**src/rtl/spi_adc_pkg.sv**
```systemverilog
// Shared FSM state type, default frame geometry and counter-width helpers for the
// multi-lane serial ADC controller.
package spi_adc_pkg;

  typedef enum logic [1:0] {
    IDLE  = 2'd0,
    SETUP = 2'd1,
    SHIFT = 2'd2,
    QUIET = 2'd3
  } state_t;

  localparam int N_CH_DEF      = 2;
  localparam int DATA_W_DEF    = 12;
  localparam int LEAD_BITS_DEF = 2;
  localparam int CLK_DIV_DEF   = 2;
  localparam int CS_IDLE_DEF   = 4;

  // Standard ADS7883 frame length in SCLK cycles.
  localparam int FRAME = 16;

  // Width of a counter that runs 0..n-1, never narrower than one bit.
  function automatic int cnt_w(input int n);
    return (n <= 2) ? 1 : $clog2(n);
  endfunction

  function automatic int frame_len(input int lead, input int data, input int trail);
    return lead + data + trail;
  endfunction

endpackage

```
**src/rtl/adc_shift_lane.sv**
```systemverilog
// One SDO lane: MSB-first shift register plus the output register that publishes
// the completed word when the frame ends.
module adc_shift_lane #(
  parameter int DATA_W = 12
) (
  input  logic              clk,
  input  logic              rst,
  input  logic              shift_en,
  input  logic              capture,
  input  logic              sdo,
  output logic [DATA_W-1:0] data
);

  logic [DATA_W-1:0] sr;

  always_ff @(posedge clk) begin
    if (rst) begin
      sr   <= '0;
      data <= '0;
    end else begin
      if (shift_en) sr <= {sr[DATA_W-2:0], sdo};
      if (capture)  data <= sr;
    end
  end

endmodule

```
**src/rtl/spi_adc_multi_ctrl.sv**
```systemverilog
// Frame controller driving one shared SCLK/nCS to N_CH serial ADCs and capturing
// all SDO lanes in parallel; single-shot or continuous conversion.
module spi_adc_multi_ctrl
  import spi_adc_pkg::*;
#(
  parameter int N_CH       = N_CH_DEF,
  parameter int DATA_W     = DATA_W_DEF,
  parameter int LEAD_BITS  = LEAD_BITS_DEF,
  parameter int TRAIL_BITS = FRAME - LEAD_BITS_DEF - DATA_W_DEF,
  parameter int CLK_DIV    = CLK_DIV_DEF,
  parameter int CS_IDLE    = CS_IDLE_DEF
) (
  input  logic                     clk,
  input  logic                     rst,
  input  logic                     en,
  input  logic                     mode,
  input  logic                     start,
  input  logic [N_CH-1:0]          adc_sdo,
  output logic                     adc_sclk,
  output logic                     adc_ncs,
  output logic [N_CH*DATA_W-1:0]   adc_data,
  output logic                     valid,
  output logic                     busy
);

  localparam int FRAME_BITS = frame_len(LEAD_BITS, DATA_W, TRAIL_BITS);
  localparam int HW = cnt_w(CLK_DIV);
  localparam int EW = cnt_w(2 * FRAME_BITS);
  localparam int QW = cnt_w(CS_IDLE);

  localparam logic [HW-1:0] H_LAST = HW'(CLK_DIV - 1);
  localparam logic [HW-1:0] H_PRE  = HW'((CLK_DIV > 1) ? CLK_DIV - 2 : 0);
  localparam logic [EW-1:0] E_LAST = EW'(2 * FRAME_BITS - 1);
  localparam logic [EW-1:0] E_PRE  = EW'(2 * FRAME_BITS - 2);
  localparam logic [QW-1:0] Q_LAST = QW'(CS_IDLE - 1);

  state_t        state;
  logic [HW-1:0] hcnt;   // clk cycles within the current half-period
  logic [EW-1:0] ecnt;   // SCLK half-period index; even = low, odd = high
  logic [QW-1:0] qcnt;

  logic half_done, fall_now, shift_en, capture, ncs_rise;
  int   fall_idx;

  // NOTE: every always_comb output gets a default first so no path infers a latch.
  always_comb begin
    half_done = (hcnt == H_LAST);
    fall_now  = 1'b0;
    fall_idx  = 0;
    if (state == SETUP && half_done) begin
      fall_now = 1'b1;
      fall_idx = 1;
    end else if (state == SHIFT && half_done && adc_sclk && ecnt != E_LAST) begin
      fall_now = 1'b1;
      fall_idx = int'(ecnt >> 1) + 2;
    end
    shift_en = fall_now && fall_idx > LEAD_BITS && fall_idx <= LEAD_BITS + DATA_W;
    capture  = (state == SHIFT) && half_done && (ecnt == E_LAST);
    // nCS is released one cycle before SHIFT ends.
    ncs_rise = (state == SHIFT) &&
               ((CLK_DIV == 1) ? (ecnt == E_PRE) : (ecnt == E_LAST && hcnt == H_PRE));
  end

  // NOTE: sequential state uses non-blocking assignments so every register sees
  // the pre-edge values of the others.
  always_ff @(posedge clk) begin
    if (rst) begin
      state    <= IDLE;
      hcnt     <= '0;
      ecnt     <= '0;
      qcnt     <= '0;
      adc_sclk <= 1'b1;
      adc_ncs  <= 1'b1;
      valid    <= 1'b0;
      busy     <= 1'b0;
    end else begin
      valid <= 1'b0;
      unique case (state)
        IDLE: begin
          if (en && (mode || start)) begin
            state   <= SETUP;
            hcnt    <= '0;
            adc_ncs <= 1'b0;
            busy    <= 1'b1;
          end
        end
        SETUP: begin
          if (half_done) begin
            state    <= SHIFT;
            hcnt     <= '0;
            ecnt     <= '0;
            adc_sclk <= 1'b0;
          end else begin
            hcnt <= hcnt + 1'b1;
          end
        end
        SHIFT: begin
          if (ncs_rise) adc_ncs <= 1'b1;
          if (!half_done) begin
            hcnt <= hcnt + 1'b1;
          end else begin
            hcnt <= '0;
            if (ecnt == E_LAST) begin
              state <= QUIET;
              qcnt  <= '0;
              valid <= 1'b1;
            end else begin
              ecnt     <= ecnt + 1'b1;
              adc_sclk <= ~adc_sclk;
            end
          end
        end
        QUIET: begin
          if (qcnt == Q_LAST) begin
            if (en && mode) begin
              state   <= SETUP;
              hcnt    <= '0;
              adc_ncs <= 1'b0;
            end else begin
              state <= IDLE;
              busy  <= 1'b0;
            end
          end else begin
            qcnt <= qcnt + 1'b1;
          end
        end
        default: state <= IDLE;
      endcase
    end
  end

  for (genvar k = 0; k < N_CH; k++) begin : g_lane
    adc_shift_lane #(.DATA_W(DATA_W)) u_lane (
      .clk      (clk),
      .rst      (rst),
      .shift_en (shift_en),
      .capture  (capture),
      .sdo      (adc_sdo[k]),
      .data     (adc_data[k*DATA_W +: DATA_W])
    );
  end

endmodule

```
**config.mk**
```make
export PLATFORM = asap7
export DESIGN_NAME = spi_adc_multi_ctrl
export DESIGN_NICKNAME = d
export VERILOG_FILES = /design/src/rtl/spi_adc_pkg.sv /design/src/rtl/adc_shift_lane.sv /design/src/rtl/spi_adc_multi_ctrl.sv
export SDC_FILE = /design/constraint.sdc
export NUM_CORES = 1
export LEC_CHECK = 0
export ABC_AREA = 1
export BUFFER_PORTS_ARGS = -buffer_cell BUFx3_ASAP7_75t_R
export CAP_MARGIN = 20
export CORE_UTILIZATION = 55
export CORNER = BC
export DETAILED_ROUTE_END_ITERATION = 6
export PLACE_DENSITY = 0.76
export REMOVE_ABC_BUFFERS = 1
export SLEW_MARGIN = 20
export SYNTH_ARGS = -nofsm -noshare
export SYNTH_HDL_FRONTEND = slang
export SYNTH_HIERARCHICAL = 1
export SYNTH_MINIMUM_KEEP_SIZE = 0
export SYNTH_SLANG_ARGS = --single-unit
export TNS_END_PERCENT = 100
```
**constraint.sdc**
```tcl
# times in ps, capacitances in fF
create_clock -name clk -period 560 [get_ports clk]
set_input_delay 84 -clock clk [delete_from_list [all_inputs] [get_ports clk]]
set_output_delay 84 -clock clk [all_outputs]
set_load 0.5 [all_outputs]
```
**asap7_excerpts/config.mk**
```make
# From asap7/config.mk (excerpt)
# A value set with ?= is a default, which the design's own settings replace.
export DONT_USE_CELLS          = *x1p*_ASAP7* *xp*_ASAP7*
export DONT_USE_CELLS          += SDF* ICG*
export MIN_ROUTING_LAYER       ?= M2
export MIN_CLK_ROUTING_LAYER   ?= M4
export MAX_ROUTING_LAYER       ?= M7
```
**asap7_excerpts/tech.lef**
```lef
# From asap7/lef/asap7_tech_1x_201209.lef (excerpt)
LAYER M2
  TYPE ROUTING ;
  DIRECTION HORIZONTAL ;
  WIDTH 0.018 ;
  PITCH 0.045 0.036 ;
END M2
LAYER M3
  TYPE ROUTING ;
  DIRECTION VERTICAL ;
  PITCH 0.036 ;
  WIDTH 0.018 ;
END M3
LAYER M4
  TYPE ROUTING ;
  DIRECTION HORIZONTAL ;
  PITCH 0.048 ;
  WIDTH 0.024 ;
END M4
LAYER M5
  TYPE ROUTING ;
  DIRECTION VERTICAL ;
  PITCH 0.048 ;
  WIDTH 0.024 ;
END M5
LAYER M6
  TYPE ROUTING ;
  DIRECTION HORIZONTAL ;
  PITCH 0.064 ;
  WIDTH 0.032 ;
END M6
LAYER M7
  TYPE ROUTING ;
  DIRECTION VERTICAL ;
  PITCH 0.064 ;
  WIDTH 0.032 ;
  TYPE ROUTING ;
  DIRECTION VERTICAL ;
END M7
# From asap7/lef/asap7sc7p5t_28_R_1x_220121a.lef (excerpt)
SITE asap7sc7p5t
  CLASS CORE ;
  SIZE 0.054 BY 0.270 ;
END asap7sc7p5t
```
**asap7_excerpts/setRC.tcl**
```tcl
# From asap7/setRC.tcl (excerpt)
# kohm/um and fF/um, for estimates until the routed wires are extracted.
set_layer_rc -layer M2 -resistance 4.62311E-02 -capacitance 1.84542E-01
set_layer_rc -layer M3 -resistance 3.63251E-02 -capacitance 1.53955E-01
set_layer_rc -layer M4 -resistance 2.03083E-02 -capacitance 1.89434E-01
set_layer_rc -layer M5 -resistance 1.93005E-02 -capacitance 1.71593E-01
set_layer_rc -layer M6 -resistance 1.18619E-02 -capacitance 1.76146E-01
set_layer_rc -layer M7 -resistance 1.25311E-02 -capacitance 1.47030E-01
set_wire_rc -signal -resistance 3.23151E-02 -capacitance 1.73323E-01
set_wire_rc -clock -resistance 5.13971E-02 -capacitance 1.44549E-01
```
**asap7_excerpts/cells.lib**
```liberty
/* Excerpt of the cell library that the flow read, with its values unchanged. It holds, for a
   selection of cell families, the type with the most total area after synthesis (run 1). Some cells
   of the worst setup path after layout (run 1) are included. Delay tables are given for some arcs
   of that path, cut to the rows and columns near its slews and loads. Units and nominal conditions,
   the same in each file, are given once. Everything else is left out. */
/* asap7/lib/NLDM/asap7sc7p5t_INVBUF_RVT_FF_nldm_220122.lib.gz */
library (asap7sc7p5t_INVBUF_RVT_FF_nldm_211120) {
  delay_model : table_lookup;
  capacitive_load_unit (1,ff);
  leakage_power_unit : "1pW";
  time_unit : "1ps";
  voltage_unit : "1V";
  input_threshold_pct_fall : 50;
  input_threshold_pct_rise : 50;
  nom_temperature : 0;
  nom_voltage : 0.77;
  output_threshold_pct_fall : 50;
  output_threshold_pct_rise : 50;
  slew_lower_threshold_pct_fall : 10;
  slew_lower_threshold_pct_rise : 10;
  slew_upper_threshold_pct_fall : 90;
  slew_upper_threshold_pct_rise : 90;
  operating_conditions (PVT_0P77V_0C) {
    process : 1;
    temperature : 0;
    voltage : 0.77;
  }
  lu_table_template (delay_template_7x7_x1) {
    variable_1 : input_net_transition;
    variable_2 : total_output_net_capacitance;
  }
  cell (BUFx3_ASAP7_75t_R) {
    area : 0.08748;
    pin (Y) {
      direction : output;
      function : "A";
      timing () {
        related_pin : "A";
        timing_sense : positive_unate;
        timing_type : combinational;
        cell_fall (delay_template_7x7_x1) {
          index_1 ("40, 80, 160");
          index_2 ("23.04, 46.08");
          values ( \
            "40.0614, 57.9568", \
            "47.0131, 64.9496", \
            "56.6964, 74.5096" \
          );
        }
      }
    }
    pin (A) {
      direction : input;
      capacitance : 0.693513;
      rise_capacitance : 0.693366;
      fall_capacitance : 0.693513;
    }
  }
}
/* asap7/lib/NLDM/asap7sc7p5t_OA_RVT_FF_nldm_211120.lib.gz */
library (asap7sc7p5t_OA_RVT_FF_nldm_211120) {
  cell (OAI21x1_ASAP7_75t_R) {
    area : 0.11664;
    leakage_power () {
      value : 91.5746;
    }
    pin (Y) {
      direction : output;
      function : "(!A1 * !A2) + (!B)";
    }
    pin (A1) {
      direction : input;
      capacitance : 1.23921;
      rise_capacitance : 1.23921;
      fall_capacitance : 1.22492;
    }
    pin (A2) {
      direction : input;
      capacitance : 1.07892;
      rise_capacitance : 1.07761;
      fall_capacitance : 1.07892;
    }
    pin (B) {
      direction : input;
      capacitance : 1.37889;
      rise_capacitance : 1.37827;
      fall_capacitance : 1.37889;
    }
  }
}
/* asap7/lib/NLDM/asap7sc7p5t_SIMPLE_RVT_FF_nldm_211120.lib.gz */
library (asap7sc7p5t_SIMPLE_RVT_FF_nldm_250407) {
  lu_table_template (delay_template_7x7) {
    variable_1 : input_net_transition;
    variable_2 : total_output_net_capacitance;
  }
  cell (AND2x2_ASAP7_75t_R) {
    area : 0.08748;
    cell_leakage_power : 91.3895;
    leakage_power () {
      value : 91.3895;
    }
    pin (Y) {
      direction : output;
      function : "(A * B)";
      timing () {
        related_pin : "A";
        timing_sense : positive_unate;
        timing_type : combinational;
        cell_fall (delay_template_7x7) {
          index_1 ("40, 80, 160");
          index_2 ("1.44, 2.88, 5.76");
          values ( \
            "25.0816, 27.4386, 31.3662", \
            "32.54, 35.0937, 39.1746", \
            "43.3031, 46.1448, 50.5439" \
          );
        }
      }
    }
    pin (A) {
      direction : input;
      capacitance : 0.565527;
      rise_capacitance : 0.565527;
      fall_capacitance : 0.554236;
    }
    pin (B) {
      direction : input;
      capacitance : 0.577011;
      rise_capacitance : 0.576139;
      fall_capacitance : 0.577011;
    }
  }
  cell (NAND2x2_ASAP7_75t_R) {
    area : 0.1458;
    pin (Y) {
      direction : output;
      function : "(!A) + (!B)";
      timing () {
        related_pin : "B";
        timing_sense : negative_unate;
        timing_type : combinational;
        cell_rise (delay_template_7x7) {
          index_1 ("20, 40, 80");
          index_2 ("5.76, 11.52");
          values ( \
            "17.418, 25.23", \
            "22.9483, 32.1045", \
            "30.8732, 42.9056" \
          );
        }
      }
    }
    pin (A) {
      direction : input;
      capacitance : 2.09909;
      rise_capacitance : 2.09909;
      fall_capacitance : 2.03619;
    }
    pin (B) {
      direction : input;
      capacitance : 2.22176;
      rise_capacitance : 2.21795;
      fall_capacitance : 2.22176;
    }
  }
  cell (NOR2x2_ASAP7_75t_R) {
    area : 0.1458;
    cell_leakage_power : 91.7483;
    leakage_power () {
      value : 91.7483;
    }
    pin (Y) {
      direction : output;
      function : "(!A * !B)";
      timing () {
        related_pin : "A";
        timing_sense : negative_unate;
        timing_type : combinational;
        cell_fall (delay_template_7x7) {
          index_1 ("20, 40, 80");
          index_2 ("5.76, 11.52");
          values ( \
            "16.8879, 23.7455", \
            "21.8272, 29.9906", \
            "28.4557, 39.1611" \
          );
        }
      }
    }
    pin (A) {
      direction : input;
      capacitance : 2.10831;
      rise_capacitance : 2.03878;
      fall_capacitance : 2.10831;
    }
    pin (B) {
      direction : input;
      capacitance : 2.22658;
      rise_capacitance : 2.22658;
      fall_capacitance : 2.22236;
    }
  }
}
/* asap7/lib/NLDM/asap7sc7p5t_SEQ_RVT_FF_nldm_220123.lib */
library (asap7sc7p5t_SEQ_RVT_FF_nldm_220123) {
  cell (DFFHQNx1_ASAP7_75t_R) {
    area : 0.2916;
    leakage_power () {
      value : 150.698;
    }
    pin (QN) {
      direction : output;
      function : "IQN";
    }
    pin (CLK) {
      direction : input;
      capacitance : 0.52201;
      rise_capacitance : 0.517449;
      fall_capacitance : 0.52201;
    }
    pin (D) {
      direction : input;
      capacitance : 0.62135;
      rise_capacitance : 0.62135;
      fall_capacitance : 0.619256;
    }
    ff (IQN,IQNN) {
      clocked_on : "CLK";
      next_state : "!D";
    }
  }
}
```
# --- Word-level counts from Yosys, hierarchy flattened ---
# Index checks and enable logic that the tools add are counted.
# Widths: inputs -> output; s select.
totals:
  regBits: 62
  latch_bits: 0
  ramBits: 0
  rom_bits: 0
  inputBits: 7
  output_inout_bits: 28
  elab_cells: 97
  mem_count: 0
classes:
  addsub: 4
  mul: 0
  div_mod_pow: 0
  magnitude_cmp: 2
  n_eq_ne: 16
  shift: 0
  muxes: 35
  bitwise: 3
  n_reduce_logical: 25
ops:
  columns: ["cell", "count"]
  rows:
  - ["$gt 32x3->1 const B", 1]
  - ["$le 32x5->1 const B", 1]
  - ["$mux 32", 1]
  - ["$mux 5", 4]
  - ["$ne 2x2->1 const B", 9]
  - ["$mux 2", 8]
  - ["$mux 1", 15]
  - ["$reduce_and 4->1", 3]
  - ["$logic_and 1x1->1", 11]
  - ["$pmux 5 s2", 1]
  - ["$reduce_and 5->1", 2]
  - ["$pmux 2 s4", 1]
  - ["$eq 2x2->1 const B", 3]
  - ["$pmux 1 s3", 2]
  - ["$reduce_bool 2->1", 3]
  - ["$add 4x2->5 const B", 1]
  - ["$add 5x1->5 const B", 1]
  - ["$eq 5x5->1 const B", 1]
  - ["$ne 5x5->1 const B", 1]
  - ["$pmux 1 s2", 2]
  - ["$pmux 2 s2", 1]
  - ["$not 1->1", 3]
  - ["$reduce_and 3->1", 1]
  - ["$reduce_bool 3->1", 1]
  - ["8 further kinds", 8]

# --- Depth between registers and ports, before layout ---
# Gate-level depths: netlist (run 1).
logic_depth:
  depth_word: 9
  ltp_mapped: 9

# --- By module ---
# The synthesis (run 1) kept the hierarchy.
by_module_without_submodules:
  columns: ["module", "instances", "cells_each", "area_each_um2", "seq_area_each_um2"]
  rows:
  - ["adc_shift_lane", 2, 130, 18.225, 6.998]
  - ["spi_adc_multi_ctrl", 1, 107, 12.991, 4.082]

# --- Worst setup path before layout (run 1) ---
# No wires, ideal clock.
synth_path:
  path_type: "register to register"
  start: "register state[0]"
  end: "register g_lane[0].u_lane.sr[10]"
  arrival_ps: 190.1
  path_slack_ps: 354.6
  stages_incl_launch_ff: 10
  path_buffers: 2
  path_cell_list: "DFFHQNx1 INVx4 NOR2x2 NAND2x2 INVx2 AND4x1 BUFx6f BUFx12f OAI21x1 NOR2x2"
synth_between:
  elab_chain_cells: 9
  elab_cells_between_ends: 14
  classes_between: "2 x order compare; 2 x eq/ne; 4 x mux; 6 x reduce/logical"
synth_lines:
  columns: ["element", "line_no", "source"]
  rows:
  - ["start: declaration", "spi_adc_multi_ctrl.sv:37", "state_t state;"]
  - ["start signal: assignment", "spi_adc_multi_ctrl.sv:68", "state <= IDLE;"]
  - ["start signal: assignment", "spi_adc_multi_ctrl.sv:81", "state <= SETUP;"]
  - ["start signal: assignment", "spi_adc_multi_ctrl.sv:89", "state <= SHIFT;"]
  - ["$eq 2x2->1", "spi_adc_multi_ctrl.sv:53", "end else if (state == SHIFT && half_done && adc_sclk && ecnt != E_LAST) begin"]
  - ["$logic_and 1x1->1 (3 in series)", "spi_adc_multi_ctrl.sv:53", null]
  - ["$mux 5", "spi_adc_multi_ctrl.sv:53", null]
  - ["$mux 32", "spi_adc_multi_ctrl.sv:50", "if (state == SETUP && half_done) begin"]
  - ["$gt 32x3->1", "spi_adc_multi_ctrl.sv:57", "shift_en = fall_now && fall_idx > LEAD_BITS && fall_idx <= LEAD_BITS + DATA_W;"]
  - ["$logic_and 1x1->1", "spi_adc_multi_ctrl.sv:57", null]
  - ["$logic_and 1x1->1 *", "spi_adc_multi_ctrl.sv:57", null]
  - ["via shift_en", "spi_adc_multi_ctrl.sv:42", "logic half_done, fall_now, shift_en, capture, ncs_rise;"]
  - ["end signal: assignment", "adc_shift_lane.sv:21", "if (shift_en) sr <= {sr[DATA_W-2:0], sdo};"]
  - ["end: declaration", "adc_shift_lane.sv:14", "logic [DATA_W-1:0] sr;"]
# The timed path passes the listed nets; every way through them passes the cells marked *.
# A chain may end at the register's enable or synchronous reset.

# --- Worst setup path after layout (run 1) ---
layout_path:
  start: "register state[1]"
  end: "register g_lane[0].u_lane.data[5]"
layout_between:
  elab_chain_cells: 3
layout_lines:
  columns: ["element", "line_no", "source"]
  rows:
  - ["$eq 2x2->1", "spi_adc_multi_ctrl.sv:58", "capture = (state == SHIFT) && half_done && (ecnt == E_LAST);"]
  - ["$logic_and 1x1->1 (2 in series)", "spi_adc_multi_ctrl.sv:58", null]
  - ["via capture", "spi_adc_multi_ctrl.sv:42", null]
  - ["end signal: assignment", "adc_shift_lane.sv:22", "if (capture) data <= sr;"]
  - ["end: declaration", "adc_shift_lane.sv:11", "output logic [DATA_W-1:0] data"]
# The timed path passes the listed nets, and every way through them passes these cells.

# --- Cells and area after synthesis (run 1), for the excerpt's cell types ---
synth_cells_by_type:
  columns: ["cell", "count", "area_um2"]
  rows:
  - ["DFFHQNx1", 62, 18.079]
  - ["OAI21x1", 56, 6.532]
  - ["NOR2x2", 42, 6.124]
  - ["AND2x2", 54, 4.724]
  - ["NAND2x2", 3, 0.437]
  - ["other types (20)", 150, 13.545]
  - ["all cells", 367, 49.441]

# --- Cell delays on the worst setup path of the routed design (run 1) ---
# Loads are pin plus wire capacitance. Wire resistance can move a delay away from a plain table lookup.
layout_path_start:
  path_type: "register to register"
  launch_clk_at_ps: 45.8
layout_path_arcs:
  columns: ["cell", "arc", "edge_in_out", "wire_delay_in_ps", "in_slew_ps", "output_load_fF", "cell_delay_ps"]
  rows:
  - ["DFFHQNx1", "CLK to QN", "rise to rise", 0.0, 26.6, 7.36, 61.2]
  - ["NOR2x2", "A to Y", "rise to fall", 0.5, 52.6, 9.96, 29.8]
  - ["NAND2x2", "B to Y", "fall to rise", 0.9, 40.1, 7.28, 25.2]
  - ["NOR2x1", "A to Y", "rise to fall", 0.5, 32.0, 20.65, 59.9]
  - ["BUFx3", "A to Y", "fall to fall", 2.1, 115.7, 29.29, 49.7]
  - ["AND2x2", "A to Y", "fall to fall", 13.9, 72.2, 2.17, 32.3]
  - ["NOR2x2", "A to Y", "fall to rise", 0.2, 11.2, 0.79, 7.3]
layout_path_end:
  arrival_ps: 329.4
  t_required_ps: 597.5
  path_slack_ps: 268.1

==> metrics.md, run 1 <==
| Metric | Value |
|---|---|
| Dpl cell area | 50.5 um^2 |
| Avg Cell Area, Syn | 0.135 um^2 |
| Switching power | 135 uW |
| M4 Use GR | 2.37% |
| Reg2Reg Depth | 6 |
| Internal | 295 uW |
| Power Dens Cells | 8200 mW/mm^2 |
| Final setup TNS | 0 ps |
| Grt M2 use | 13.5% |
| Critical Path End | g_lane[0].u_lane/data[5] |
| Vias in the first global route | 2575 |
| Pleak | 35.0 nW |
| Design area | 52.4 um^2 |
| Clock skew | 3.93 ps |
| Share of layout cells above drive strength 1 | 41.5% |
| Setup Fix Bufs, Post-CTS | 0 |
| Max-slew headroom | 58.7% |
| DIE HEIGHT | 11.5 um |
| Final ANT Viol Nets | 0 |
| Core Area | 86.8 um^2 |
| Resize count post-CTS | 0 |
| Status | complete, no violations |
| Grt M3 use | 11.2% |
| Worst Path Arrival | 329 ps |
| Max Buffers Root-to-Sink | 2 |
| Largest net degree at the start of global routing | 49 |
| Total CTS buffers | 9 |
| WP data required | 597 ps |
| Yosys top cell area share | 36.6% |
| Initial DRC count | 67 |
| Synth Register Bits | 62 |
| Hold Crit Depth | 1 |
| Root Driver | BUFx2 |
| Worst-Margin Slew | 132 ps |
| Tot GR Track Use | 5.98% |
| Synth Warn # | 34 |
| Full die area | 132 um^2 |
| Most frequent cell after synthesis | INVx1 |
| Total congestion overflow | 0 |
| Via density per instance | 5.59 |
| Nets | 402 |
| Combinational power share | 22.1% |
| Main area contributors after synthesis | DFFHQNx1 (37%), OAI21x1 (13%), NOR2x2 (12%) |
| CTS tree | built |
| Fin crit period | 292 ps |
| Hold-fix buffers at CTS | 0 |
| Pins over their slew limit | 0 |
| ANT cells | 0 |
| Clock Latency Late Sink | 46 ps |
| Gr busiest metal | M2 |
| Reg power frac | 44.2% |
| Clk network pwr share | 33.7% |
| Crit path top cell by count | NOR2x2 |
| Area of the mapped netlist | 49.4 um^2 |
| Synth Flop Type | DFFHQNx1 |
| Slowest cell on the critical path | DFFHQNx1 |
| Max VDD drop | 0.00230 V |
| Yosys top cell by area | DFFHQNx1 |
| Initial Utilization | 57.0% |
| WL/cell | 1.24 um |
| CTS HTree Levels | 3 |
| Routability cong. | 0.501 |
| Critical R2R Launch | state[1] |
| Synth top cells by count | INVx1 (65), DFFHQNx1 (62), OAI21x1 (56), AND2x2 (54), NOR2x2 (42) |
| Global-route wire length before repair | 1.06 mm |
| Critical Path Start | state[1] |
| R2r endpoint | g_lane[0].u_lane/data[5] |
| Total power | 430 uW |
| Max-capacitance violation count | 0 |
| Vias after detailed routing | 2617 |
| Port bufs | 34 |
| Sw frac | 31.4% |
| Post-DP HPWL | 422 um |
| Worst-path clk slew | 27 ps |
| Top-Level Pins | 35 |
| Synth unique cells | 25 |
| Final hold viol count | 0 |
| Post-Synthesis Cells | 367 |
| Setup violators final | 0 |
| Crit path cell chain | NOR2x2 > NAND2x2 > NOR2x1 > BUFx3 > AND2x2 > NOR2x2 |
| # rows | 34 |
| Max stage delay on crit path | 61 ps |
| Worst hold path type | reg2reg |
| Crit. End Element | flop |
| Sink Count | 62 |
| CP Max Fanout | 29 |
| Area Growth Syn to Fin | 6.04% |
| Final Cycle Share | 52.1% |
| RSZ-0062 raised after global routing | no |
| Post-synth ARST share | 0% |
| Setup crit start kind | flop |
| Initial DRT Pass Iterations | 2 |
| Die X | 11.5 um |
| Fmax achieved | 3430 MHz |
| Final routed DRC violation total | 0 |
| Final WL | 578 um |
| R2R Setup Slk | 268 ps |
| Sequential-to-total area share from yosys stat | 36.6% |
| Setup CP Type | reg2reg |
[state kept, by name, indices dropped and copies added, names as in the netlist]
signal	cells
half_done	1
adc_sclk	1
adc_ncs	1
qcnt	2
g_lane.u_lane/data	24
state	2
busy	1
g_lane.u_lane/sr	24
ecnt	5
valid	1
[layout make-up]
cell class | instances | area (um^2)
inverter | 69 | 3.19
clock inverter | 4 | 0.394
timing repair buffer | 36 | 3.15
tap | 68 | 1.98
clock buffer | 12 | 1.56
fill | 472 | 34.3
sequential | 62 | 18.1
multi-input combinational | 217 | 24.1
[cell usage in the layout, fill, tap and decap left out]
| cell type | netlist | final |
|---|---|---|
| AND2x2 | 54 | 54 |
| AND3x1 | 1 | 1 |
| AND4x1 | 1 | 1 |
| AO21x1 | 8 | 8 |
| AOI21x1 | 5 | 5 |
| BUFx12 | 0 | 2 |
| BUFx2 | 1 | 9 |
| BUFx24 | 0 | 1 |
| BUFx3 | 0 | 36 |
| DFFHQNx1 | 62 | 62 |
| INVx1 | 65 | 65 |
| INVx2 | 1 | 1 |
| INVx3 | 0 | 1 |
| INVx4 | 1 | 1 |
| INVx5 | 2 | 4 |
| INVx6 | 0 | 1 |
| NAND2x1 | 7 | 7 |
| NAND2x2 | 3 | 3 |
| NAND3x1 | 5 | 5 |
| NOR2x1 | 22 | 22 |
| NOR2x2 | 42 | 42 |
| NOR3x1 | 1 | 1 |
| OA211x2 | 1 | 1 |
| OA21x2 | 8 | 8 |
| OAI21x1 | 56 | 56 |
| OR2x2 | 1 | 1 |
| OR4x1 | 1 | 1 |
| XOR2x2 | 1 | 1 |
[worst min path at each step]
stage	startpoint	to	slack [ps]
5_1_grt	adc_sclk	adc_sclk	37
2_1_floorplan	adc_sclk	adc_sclk	34
3_3_place_gp	adc_sclk	adc_sclk	35
4_1_cts	adc_sclk	adc_sclk	36
3_5_place_dp	adc_sclk	adc_sclk	35
6_report	adc_sclk	adc_sclk	36
[critical path, delay by kind of cell (launching register included)]
kind	cells	cell delay [ps]
buf+inv	1	50
flops	1	61
simple gates	5	155
[kinds of logic after synthesis]
logic type	after synthesis	share of synthesized area [%]
and+or+nand+nor	138	30.7
buffers and inverters	88	14.7
AOI/OAI and AO/OA	78	17.7
DFF	62	36.6
xor gates and xnor gates	1	0.324
[power groups by stage]
stage          registers, mW  clock network [mW]  logic (mW)
5_1_grt                0.191               0.152      0.0996
2_1_floorplan          0.196                   0      0.0820
6_report               0.190               0.145      0.0950
4_1_cts                0.190               0.146      0.0955
3_3_place_gp           0.197                   0      0.0947
3_5_place_dp           0.197                   0      0.0951
[stage by stage]
stage          hold WS (ps)  setup slack, ps  cells  util, %
2_1_floorplan          34.0              258    348        -
3_3_place_gp           34.6              280    452     58.2
3_5_place_dp           35.1              273    452     58.2
4_1_cts                35.6              274    468     60.4
5_1_grt                36.5              265    468     60.4
6_report               35.5              268    468     60.4
[layer usage]
layer  vias up  routed length, um
M7           -                  0
M6           0                  0
M5           0                 21
M4          26                 33
M3          68                273
M2        1361                250
M1        1162                  -
(Power assumes the default switching activity.)
==> run 2, diff against run 1 <==
- ABC_AREA: 1 -> 0
- PLACE_DENSITY: 0.76 -> 0.77
- clock period: 560 -> 300 ps (I/O delays scaled with it)
==> run 2 against run 1 <==
Compared with the run above: clock power rose by 76%; worst setup slack got worse by 200 ps; register-to-register slack lost 200 ps; cell area down 14%; via count fell by 0.46%; synthesized cell count shrank 16%; combinational power up 36%; die area down 15%; clock-buffer cell count grew 3; largest power group unchanged; core utilization grew 2.6 points; first-iteration DRC count increased by 21%; cell count fell by 13%.
==> metrics.md, run 2 <==
| Metric | Value |
|---|---|
| Routability cong. | 0.517 (+3.3%) |
| Final Cycle Share | 78.3% (+26 points) |
| Final hold viol count | 0 (unchanged) |
| Final WL | 574 um (-0.69%) |
| WP data required | 336 ps (-261 ps) |
| Fmax achieved | 4260 MHz (+24%) |
| Switching power | 190 uW (+41%) |
| Initial Utilization | 56.7% (-0.29 points) |
| Pleak | 31.4 nW (-10%) |
| Max-slew headroom | 69.3% (+11 points) |
| Total CTS buffers | 9 (unchanged) |
| Setup WS pre-CTS | 63.7 ps (-210 ps) |
| Max Buffers Root-to-Sink | 2 (unchanged) |
| Setup crit start kind | flop |
| Via density per instance | 6.43 (+15%) |
| Reg power frac | 46.9% (+2.7 points) |
| Slowest cell on the critical path | DFFHQNx1 |
| Commonest non-fill, non-tap cell in the layout | INVx1 |
| Hold-fix buffers at CTS | 0 (unchanged) |
| Yosys top cell by area | DFFHQNx1 |
| Root Driver | BUFx2 |
| WP buf/inv | 2 (+1) |
| Fin cells | 405 (-13%) |
| Inst Count DP | 389 (-14%) |
| Synth unique cells | 29 (+16%) |
| Max stage delay on crit path | 57 ps (-4 ps) |
| Clock Latency Late Sink | 44 ps (-2 ps) |
| Dpl cell area | 43.2 um^2 (-14%) |
| Fin crit period | 235 ps (-56.9 ps) |
| CTS HTree Levels | 3 (unchanged) |
| Cell family with most CP delay | simple AND/OR/NAND/NOR gates |
| Commonest non-fill, non-tap cells in the layout | INVx1 (64), DFFHQNx1 (62), OA211x2 (54) |
| Sw frac | 26.3% (-5.1 points) |
| Worst-path clk slew | 23 ps (-4 ps) |
| ANT cells | 0 (unchanged) |
| Core Area | 71.4 um^2 (-18%) |
| WHS | 12.8 ps (-22.7 ps) |
| Setup violators final | 0 (unchanged) |
| Final setup TNS | 0 ps (unchanged) |
| Max-capacitance violation count | 0 (unchanged) |
| Setup CP Type | reg2reg |
| Clock skew | 3.38 ps (-0.548 ps) |
| Worst hold path type | in2reg |
| Main area contributors after synthesis | DFFHQNx1 (45%), OA211x2 (16%), NAND2x1 (11%) |
| Initial DRT Pass Iterations | 4 (+2) |
| Worst-Margin Slew | 98.2 ps (-33.8 ps) |
| Port bufs | 34 (unchanged) |
| Die X | 10.6 um (-7.9%) |
| Vias in the first global route | 2325 (-9.7%) |
| Post-DP HPWL | 402 um (-4.8%) |
| Max VDD drop | 0.00386 V (+68%) |
| Sequential-to-total area share from yosys stat | 44.7% (+8.1 points) |
| Pins over their slew limit | 0 (unchanged) |
| Synth top cells by count | INVx1 (64), DFFHQNx1 (62), OA211x2 (54), NAND2x1 (49) |
| Power Dens Cells | 16100 mW/mm^2 (+96%) |
| Post-route core utilization | 63.1% (+2.6 points) |
| Most frequent cell after synthesis | INVx1 |
| Design area | 45.0 um^2 (-14%) |
| Hold Crit Depth | 2 (+1) |
| Synth Flop Type | DFFHQNx1 |
| Resize count post-CTS | 0 (unchanged) |
| Final routed DRC violation total | 0 (unchanged) |
| Synth Warn # | 34 (unchanged) |
| Combinational power share | 17.8% (-4.3 points) |
| WP depth | 5 (-1) |
| DIE HEIGHT | 10.6 um (-7.9%) |
| Avg Cell Area, Syn | 0.131 um^2 (-2.4%) |
| Sink Count | 62 (unchanged) |
| Nets | 345 (-14%) |
| Internal | 533 uW (+81%) |
| Vias after detailed routing | 2605 (-0.46%) |
| RSZ-0062 raised after global routing | no |
| Setup Fix Bufs, Post-CTS | 0 (unchanged) |
| Final ANT Viol Nets | 0 (unchanged) |
| Reg2Reg Depth | 5 (-1) |
| Full die area | 112 um^2 (-15%) |
| Tot GR Track Use | 6.56% (+0.59 points) |
| Final setup margin | 65.0 ps (-203 ps) |
| Top Registers | g_lane.u_lane/data x24, g_lane.u_lane/sr x24, ecnt x5 |
| Clk network pwr share | 35.3% (+1.6 points) |
| Area Growth Syn to Fin | 11.2% |
| # rows | 31 (-8.8%) |
| Area of the mapped netlist | 40.5 um^2 (-18%) |
| Crit. End Element | flop |
| CP Max Fanout | 49 (+69%) |
| CTS tree | built |
| Status | complete, no violations |
| WL/cell | 1.42 um (+15%) |
| Initial DRC count | 81 (+21%) |
| Global-route wire length before repair | 975 um (-7.9%) |
| Total congestion overflow | 0 (unchanged) |
| Largest net degree at the start of global routing | 50 (+2.0%) |
| Post-Synthesis Cells | 308 (-16%) |
| Yosys top cell area share | 44.7% (+8.1 points) |
| Post-synth ARST share | 0% (unchanged) |
| Total power | 724 uW (+68%) |
| Share of layout cells above drive strength 1 | 37.6% (-3.9 points) |
| Synth Register Bits | 62 (unchanged) |
| Top-Level Pins | 35 (unchanged) |
| Crit path cell chain | OR5x1 > INVx1 > AND2x2 > BUFx6f > OA211x2 |
| Worst Path Arrival | 271 ps (-58 ps) |
[run 2: changes by cell type after synthesis, sizes merged, moves of 6 or more]
cell / delta
AND2: -47
NAND2: +39
NOR2: -58
OA211: +53
OAI21: -51
OR3: +6
[run 2: worst register-to-register path, stage by stage, from the launching register on]
cell and delay [ps]:
DFFHQNx1 57, OR5x1 48, INVx1 20, AND2x2 20, BUFx6f 20, OA211x2 63
[run 2: kinds of logic after synthesis]
kind of cell	Yosys count	share of synthesized area (%)
simple gates	82	18.2
flops	62	44.7
buf+inv	84	13.4
compound gates	79	23.3
xor+xnor	1	0.396
[run 2: metal layers]
layer | global-route usage (%) | wire length (um)
M5 | 2.32 | 19
M7 | 0 | 0
M6 | 0 | 0
M4 | 2.96 | 42
M3 | 12.3 | 275
M2 | 14.5 | 236
[run 2: path summary, 6_finish.rpt]
| path | start | end | slack [ps] |
|---|---|---|---|
| worst min-delay path | rst | state[1] | 13 |
| worst min register to register | qcnt[1] | qcnt[1] | 41 |
| worst max-delay path | ecnt[0] | g_lane[1].u_lane/data[0] | 65 |
| worst max register to register | ecnt[0] | g_lane[1].u_lane/data[0] | 65 |
[run 2: power by group through the flow]
| stage | clock network (mW) | logic, mW | registers, mW |
|---|---|---|---|
| 2_1_floorplan | 0 | 0.0931 | 0.361 |
| 3_3_place_gp | 0 | 0.127 | 0.353 |
| 3_5_place_dp | 0 | 0.128 | 0.352 |
| 4_1_cts | 0.258 | 0.128 | 0.339 |
| 5_1_grt | 0.267 | 0.135 | 0.340 |
| 6_report | 0.255 | 0.129 | 0.339 |
[run 2: area by class of cell]
| type | count | area, um^2 |
|---|---|---|
| Multi-Input combinational cell | 162 | 17.0 |
| Tap cell | 62 | 1.81 |
| Fill cell | 379 | 26.4 |
| Clock buffer | 15 | 1.78 |
| Timing Repair Buffer | 39 | 3.53 |
| Clock inverter | 1 | 0.0729 |
| Sequential cell | 62 | 18.1 |
| Inverter | 64 | 2.80 |
==> run 3, diff against run 2 <==
- CORE_UTILIZATION: 55 -> 53
- PLACE_DENSITY: 0.77 -> 0.78
- clock period: 300 -> 205 ps (I/O delays scaled with it)
==> run 3 against run 2 <==
Compared with the run above: worst hold slack lost 3.5 ps; clock skew grew 0.25 ps; total power up 61%; via count is 1.7% higher; highest routed layer unchanged.
==> metrics.md, run 3 (synthesized netlist as in run 2, its figures left out) <==
| Metric | Value |
|---|---|
| Max VDD drop | 0.00633 V (+64%) |
| Routability cong. | 0.525 (+1.5%) |
| Combinational power share | 17.4% (-0.4 points) |
| Largest net degree at the start of global routing | 33 (-34%) |
| Top-Level Pins | 35 (unchanged) |
| Setup crit start kind | flop |
| Resize count post-CTS | 0 (unchanged) |
| Final setup margin | 11.1 ps (-53.9 ps) |
| Clock skew | 3.63 ps (+0.251 ps) |
| Core Area | 75.1 um^2 (+5.2%) |
| Final routed DRC violation total | 0 (unchanged) |
| Reg2Reg Depth | 7 (+2) |
| WL/cell | 1.48 um (+4.4%) |
| Critical R2R Launch | ecnt[2] |
| Hold Crit Depth | 3 (+1) |
| RSZ-0062 raised after global routing | no |
| CTS tree | built |
| Final setup TNS | 0 ps (unchanged) |
| Post-DP HPWL | 426 um (+6.1%) |
| CTS HTree Levels | 3 (unchanged) |
| Worst hold endpoint | g_lane[0].u_lane/sr[0] |
| Max-slew headroom | 70.6% (+1.3 points) |
| Initial Utilization | 53.9% (-2.8 points) |
| Nets | 357 (+3.5%) |
| Die X | 10.7 um (+1.5%) |
| Worst-Margin Slew | 94.1 ps (-4.07 ps) |
| Final Cycle Share | 94.6% (+16 points) |
| Fin crit period | 194 ps (-41.1 ps) |
| Total CTS buffers | 9 (unchanged) |
| Top Registers | g_lane.u_lane/data x24, g_lane.u_lane/sr x24, ecnt x5 |
| Worst hold start | adc_sdo[0] |
| Initial DRT Pass Iterations | 4 (unchanged) |
| Worst-path clk slew | 25 ps (+3 ps) |
| Initial DRC count | 85 (+4.9%) |
| Root Driver | BUFx2 |
| Total congestion overflow | 0 (unchanged) |
| R2R Setup Slk | 11 ps (-54 ps) |
| Share of layout cells above drive strength 1 | 39.7% (+2.1 points) |
| Setup WS pre-CTS | 12.9 ps (-50.8 ps) |
| Area of the multi-input gates | 17.0 um^2 (unchanged) |
| Pleak | 33.4 nW (+6.4%) |
| Sink Count | 62 (unchanged) |
| Reg power frac | 42.6% (-4.3 points) |
| CP Max Fanout | 32 (-35%) |
| Hold-fix buffers at CTS | 1 (+1) |
| Internal | 874 uW (+64%) |
| Register area | 18.1 um^2 (unchanged) |
| WP data required | 243 ps (-93 ps) |
| Setup Fix Bufs, Post-CTS | 0 (unchanged) |
| Vias in the first global route | 2433 (+4.6%) |
| # fillers | 383 (+1.1%) |
| Setup CP Type | reg2reg |
| R2r endpoint | g_lane[0].u_lane/sr[0] |
| Tot GR Track Use | 6.94% (+0.37 points) |
| Status | complete, no violations |
| Final hold viol count | 0 (unchanged) |
| Commonest non-fill, non-tap cells in the layout | INVx1 (64), DFFHQNx1 (62), OA211x2 (54) |
| Worst hold path type | in2reg |
| Switching power | 292 uW (+53%) |
| Full die area | 115 um^2 (+3.1%) |
| DIE HEIGHT | 10.7 um (+1.5%) |
| Total power | 1.17 mW (+61%) |
| Max-capacitance violation count | 0 (unchanged) |
| Clk network pwr share | 40.0% (+4.7 points) |
| Setup violators final | 0 (unchanged) |
| Fmax achieved | 5160 MHz (+21%) |
| # rows | 32 (+3.2%) |
| Port bufs | 34 (unchanged) |
| Worst Path Arrival | 232 ps (-40 ps) |
| Vias after detailed routing | 2650 (+1.7%) |
| Via density per instance | 6.32 (-1.7%) |
| Final ANT Viol Nets | 0 (unchanged) |
| Power Dens Cells | 25000 mW/mm^2 (+56%) |
| Crit. End Element | flop |
| Sw frac | 25.0% (-1.3 points) |
| Area Growth Syn to Fin | 15.2% |
| Commonest non-fill, non-tap cell in the layout | INVx1 |
| Final WL | 620 um (+8.0%) |
| Max Buffers Root-to-Sink | 2 (unchanged) |
| ANT cells | 0 (unchanged) |
| Pins over their slew limit | 0 (unchanged) |
| Global-route wire length before repair | 1.03 mm (+5.5%) |
| Clock Latency Late Sink | 46 ps (about the same) |
[run 3: changes by cell type in the layout (fill, tap and decap cells not counted), sizes merged]
cell,before,now
BUF,54,66
[run 3: cell type report]
type / count / share of cell area, %
timing repair buffer: 51 / 9.78
clock inverter: 1 / 0.219
tap: 64 / 4.00
multi-input combinational: 162 / 36.4
clock buffer: 15 / 4.85
inverter: 64 / 6.00
sequential: 62 / 38.8
[run 3: power groups by stage]
stage	clock network, mW	logic, mW	registers, mW
2_1_floorplan	0	0.136	0.528
3_3_place_gp	0	0.201	0.516
3_5_place_dp	0	0.202	0.516
4_1_cts	0.469	0.203	0.497
5_1_grt	0.482	0.213	0.498
6_report	0.466	0.203	0.497
[run 3: worst max path at each step]
| stage | from | to | cells past startpoint |
|---|---|---|---|
| 4_1_cts | ecnt[2] | g_lane[0].u_lane/sr[0] | 7 |
| 6_report | ecnt[2] | g_lane[0].u_lane/sr[0] | 7 |
| 3_5_place_dp | ecnt[2] | g_lane[0].u_lane/data[10] | 6 |
| 2_1_floorplan | state[0] | g_lane[0].u_lane/sr[10] | 5 |
| 5_1_grt | ecnt[2] | g_lane[0].u_lane/sr[0] | 7 |
| 3_3_place_gp | ecnt[2] | g_lane[0].u_lane/data[0] | 6 |
[run 3: critical path, stage by stage (launching register included)]
cell      delay, ps
DFFHQNx1         50
INVx1            11
OA211x2          23
OR4x1            26
INVx1            10
BUFx6f           22
AND2x2           19
OA21x2           15
[run 3: metal layers]
layer / routed length, um / share of wire [%] / up-vias / global-route usage [%]
M1: - / - / 1096 / -
M2: 256 / 41 / 1419 / 15.3
M3: 297 / 48 / 106 / 13.1
M4: 46 / 7.4 / 29 / 3.08
M5: 20 / 3.2 / 0 / 2.72
M6: 0 / 0 / 0 / 0
M7: 0 / 0 / - / 0
[run 3: through the flow]
| step | hold slack, ps | utilization (%) | area, um^2 | std cells |
|---|---|---|---|---|
| 5_1_grt | 6.69 | 62.1 | 46.6 | 419 |
| 6_report | 9.30 | 62.1 | 46.6 | 419 |
| 3_3_place_gp | 40.0 | 58.9 | 44.2 | 402 |
| 4_1_cts | 8.76 | 62.1 | 46.6 | 419 |
| 2_1_floorplan | 25.5 | - | 37.8 | 288 |
| 3_5_place_dp | 41.1 | 58.9 | 44.2 | 402 |
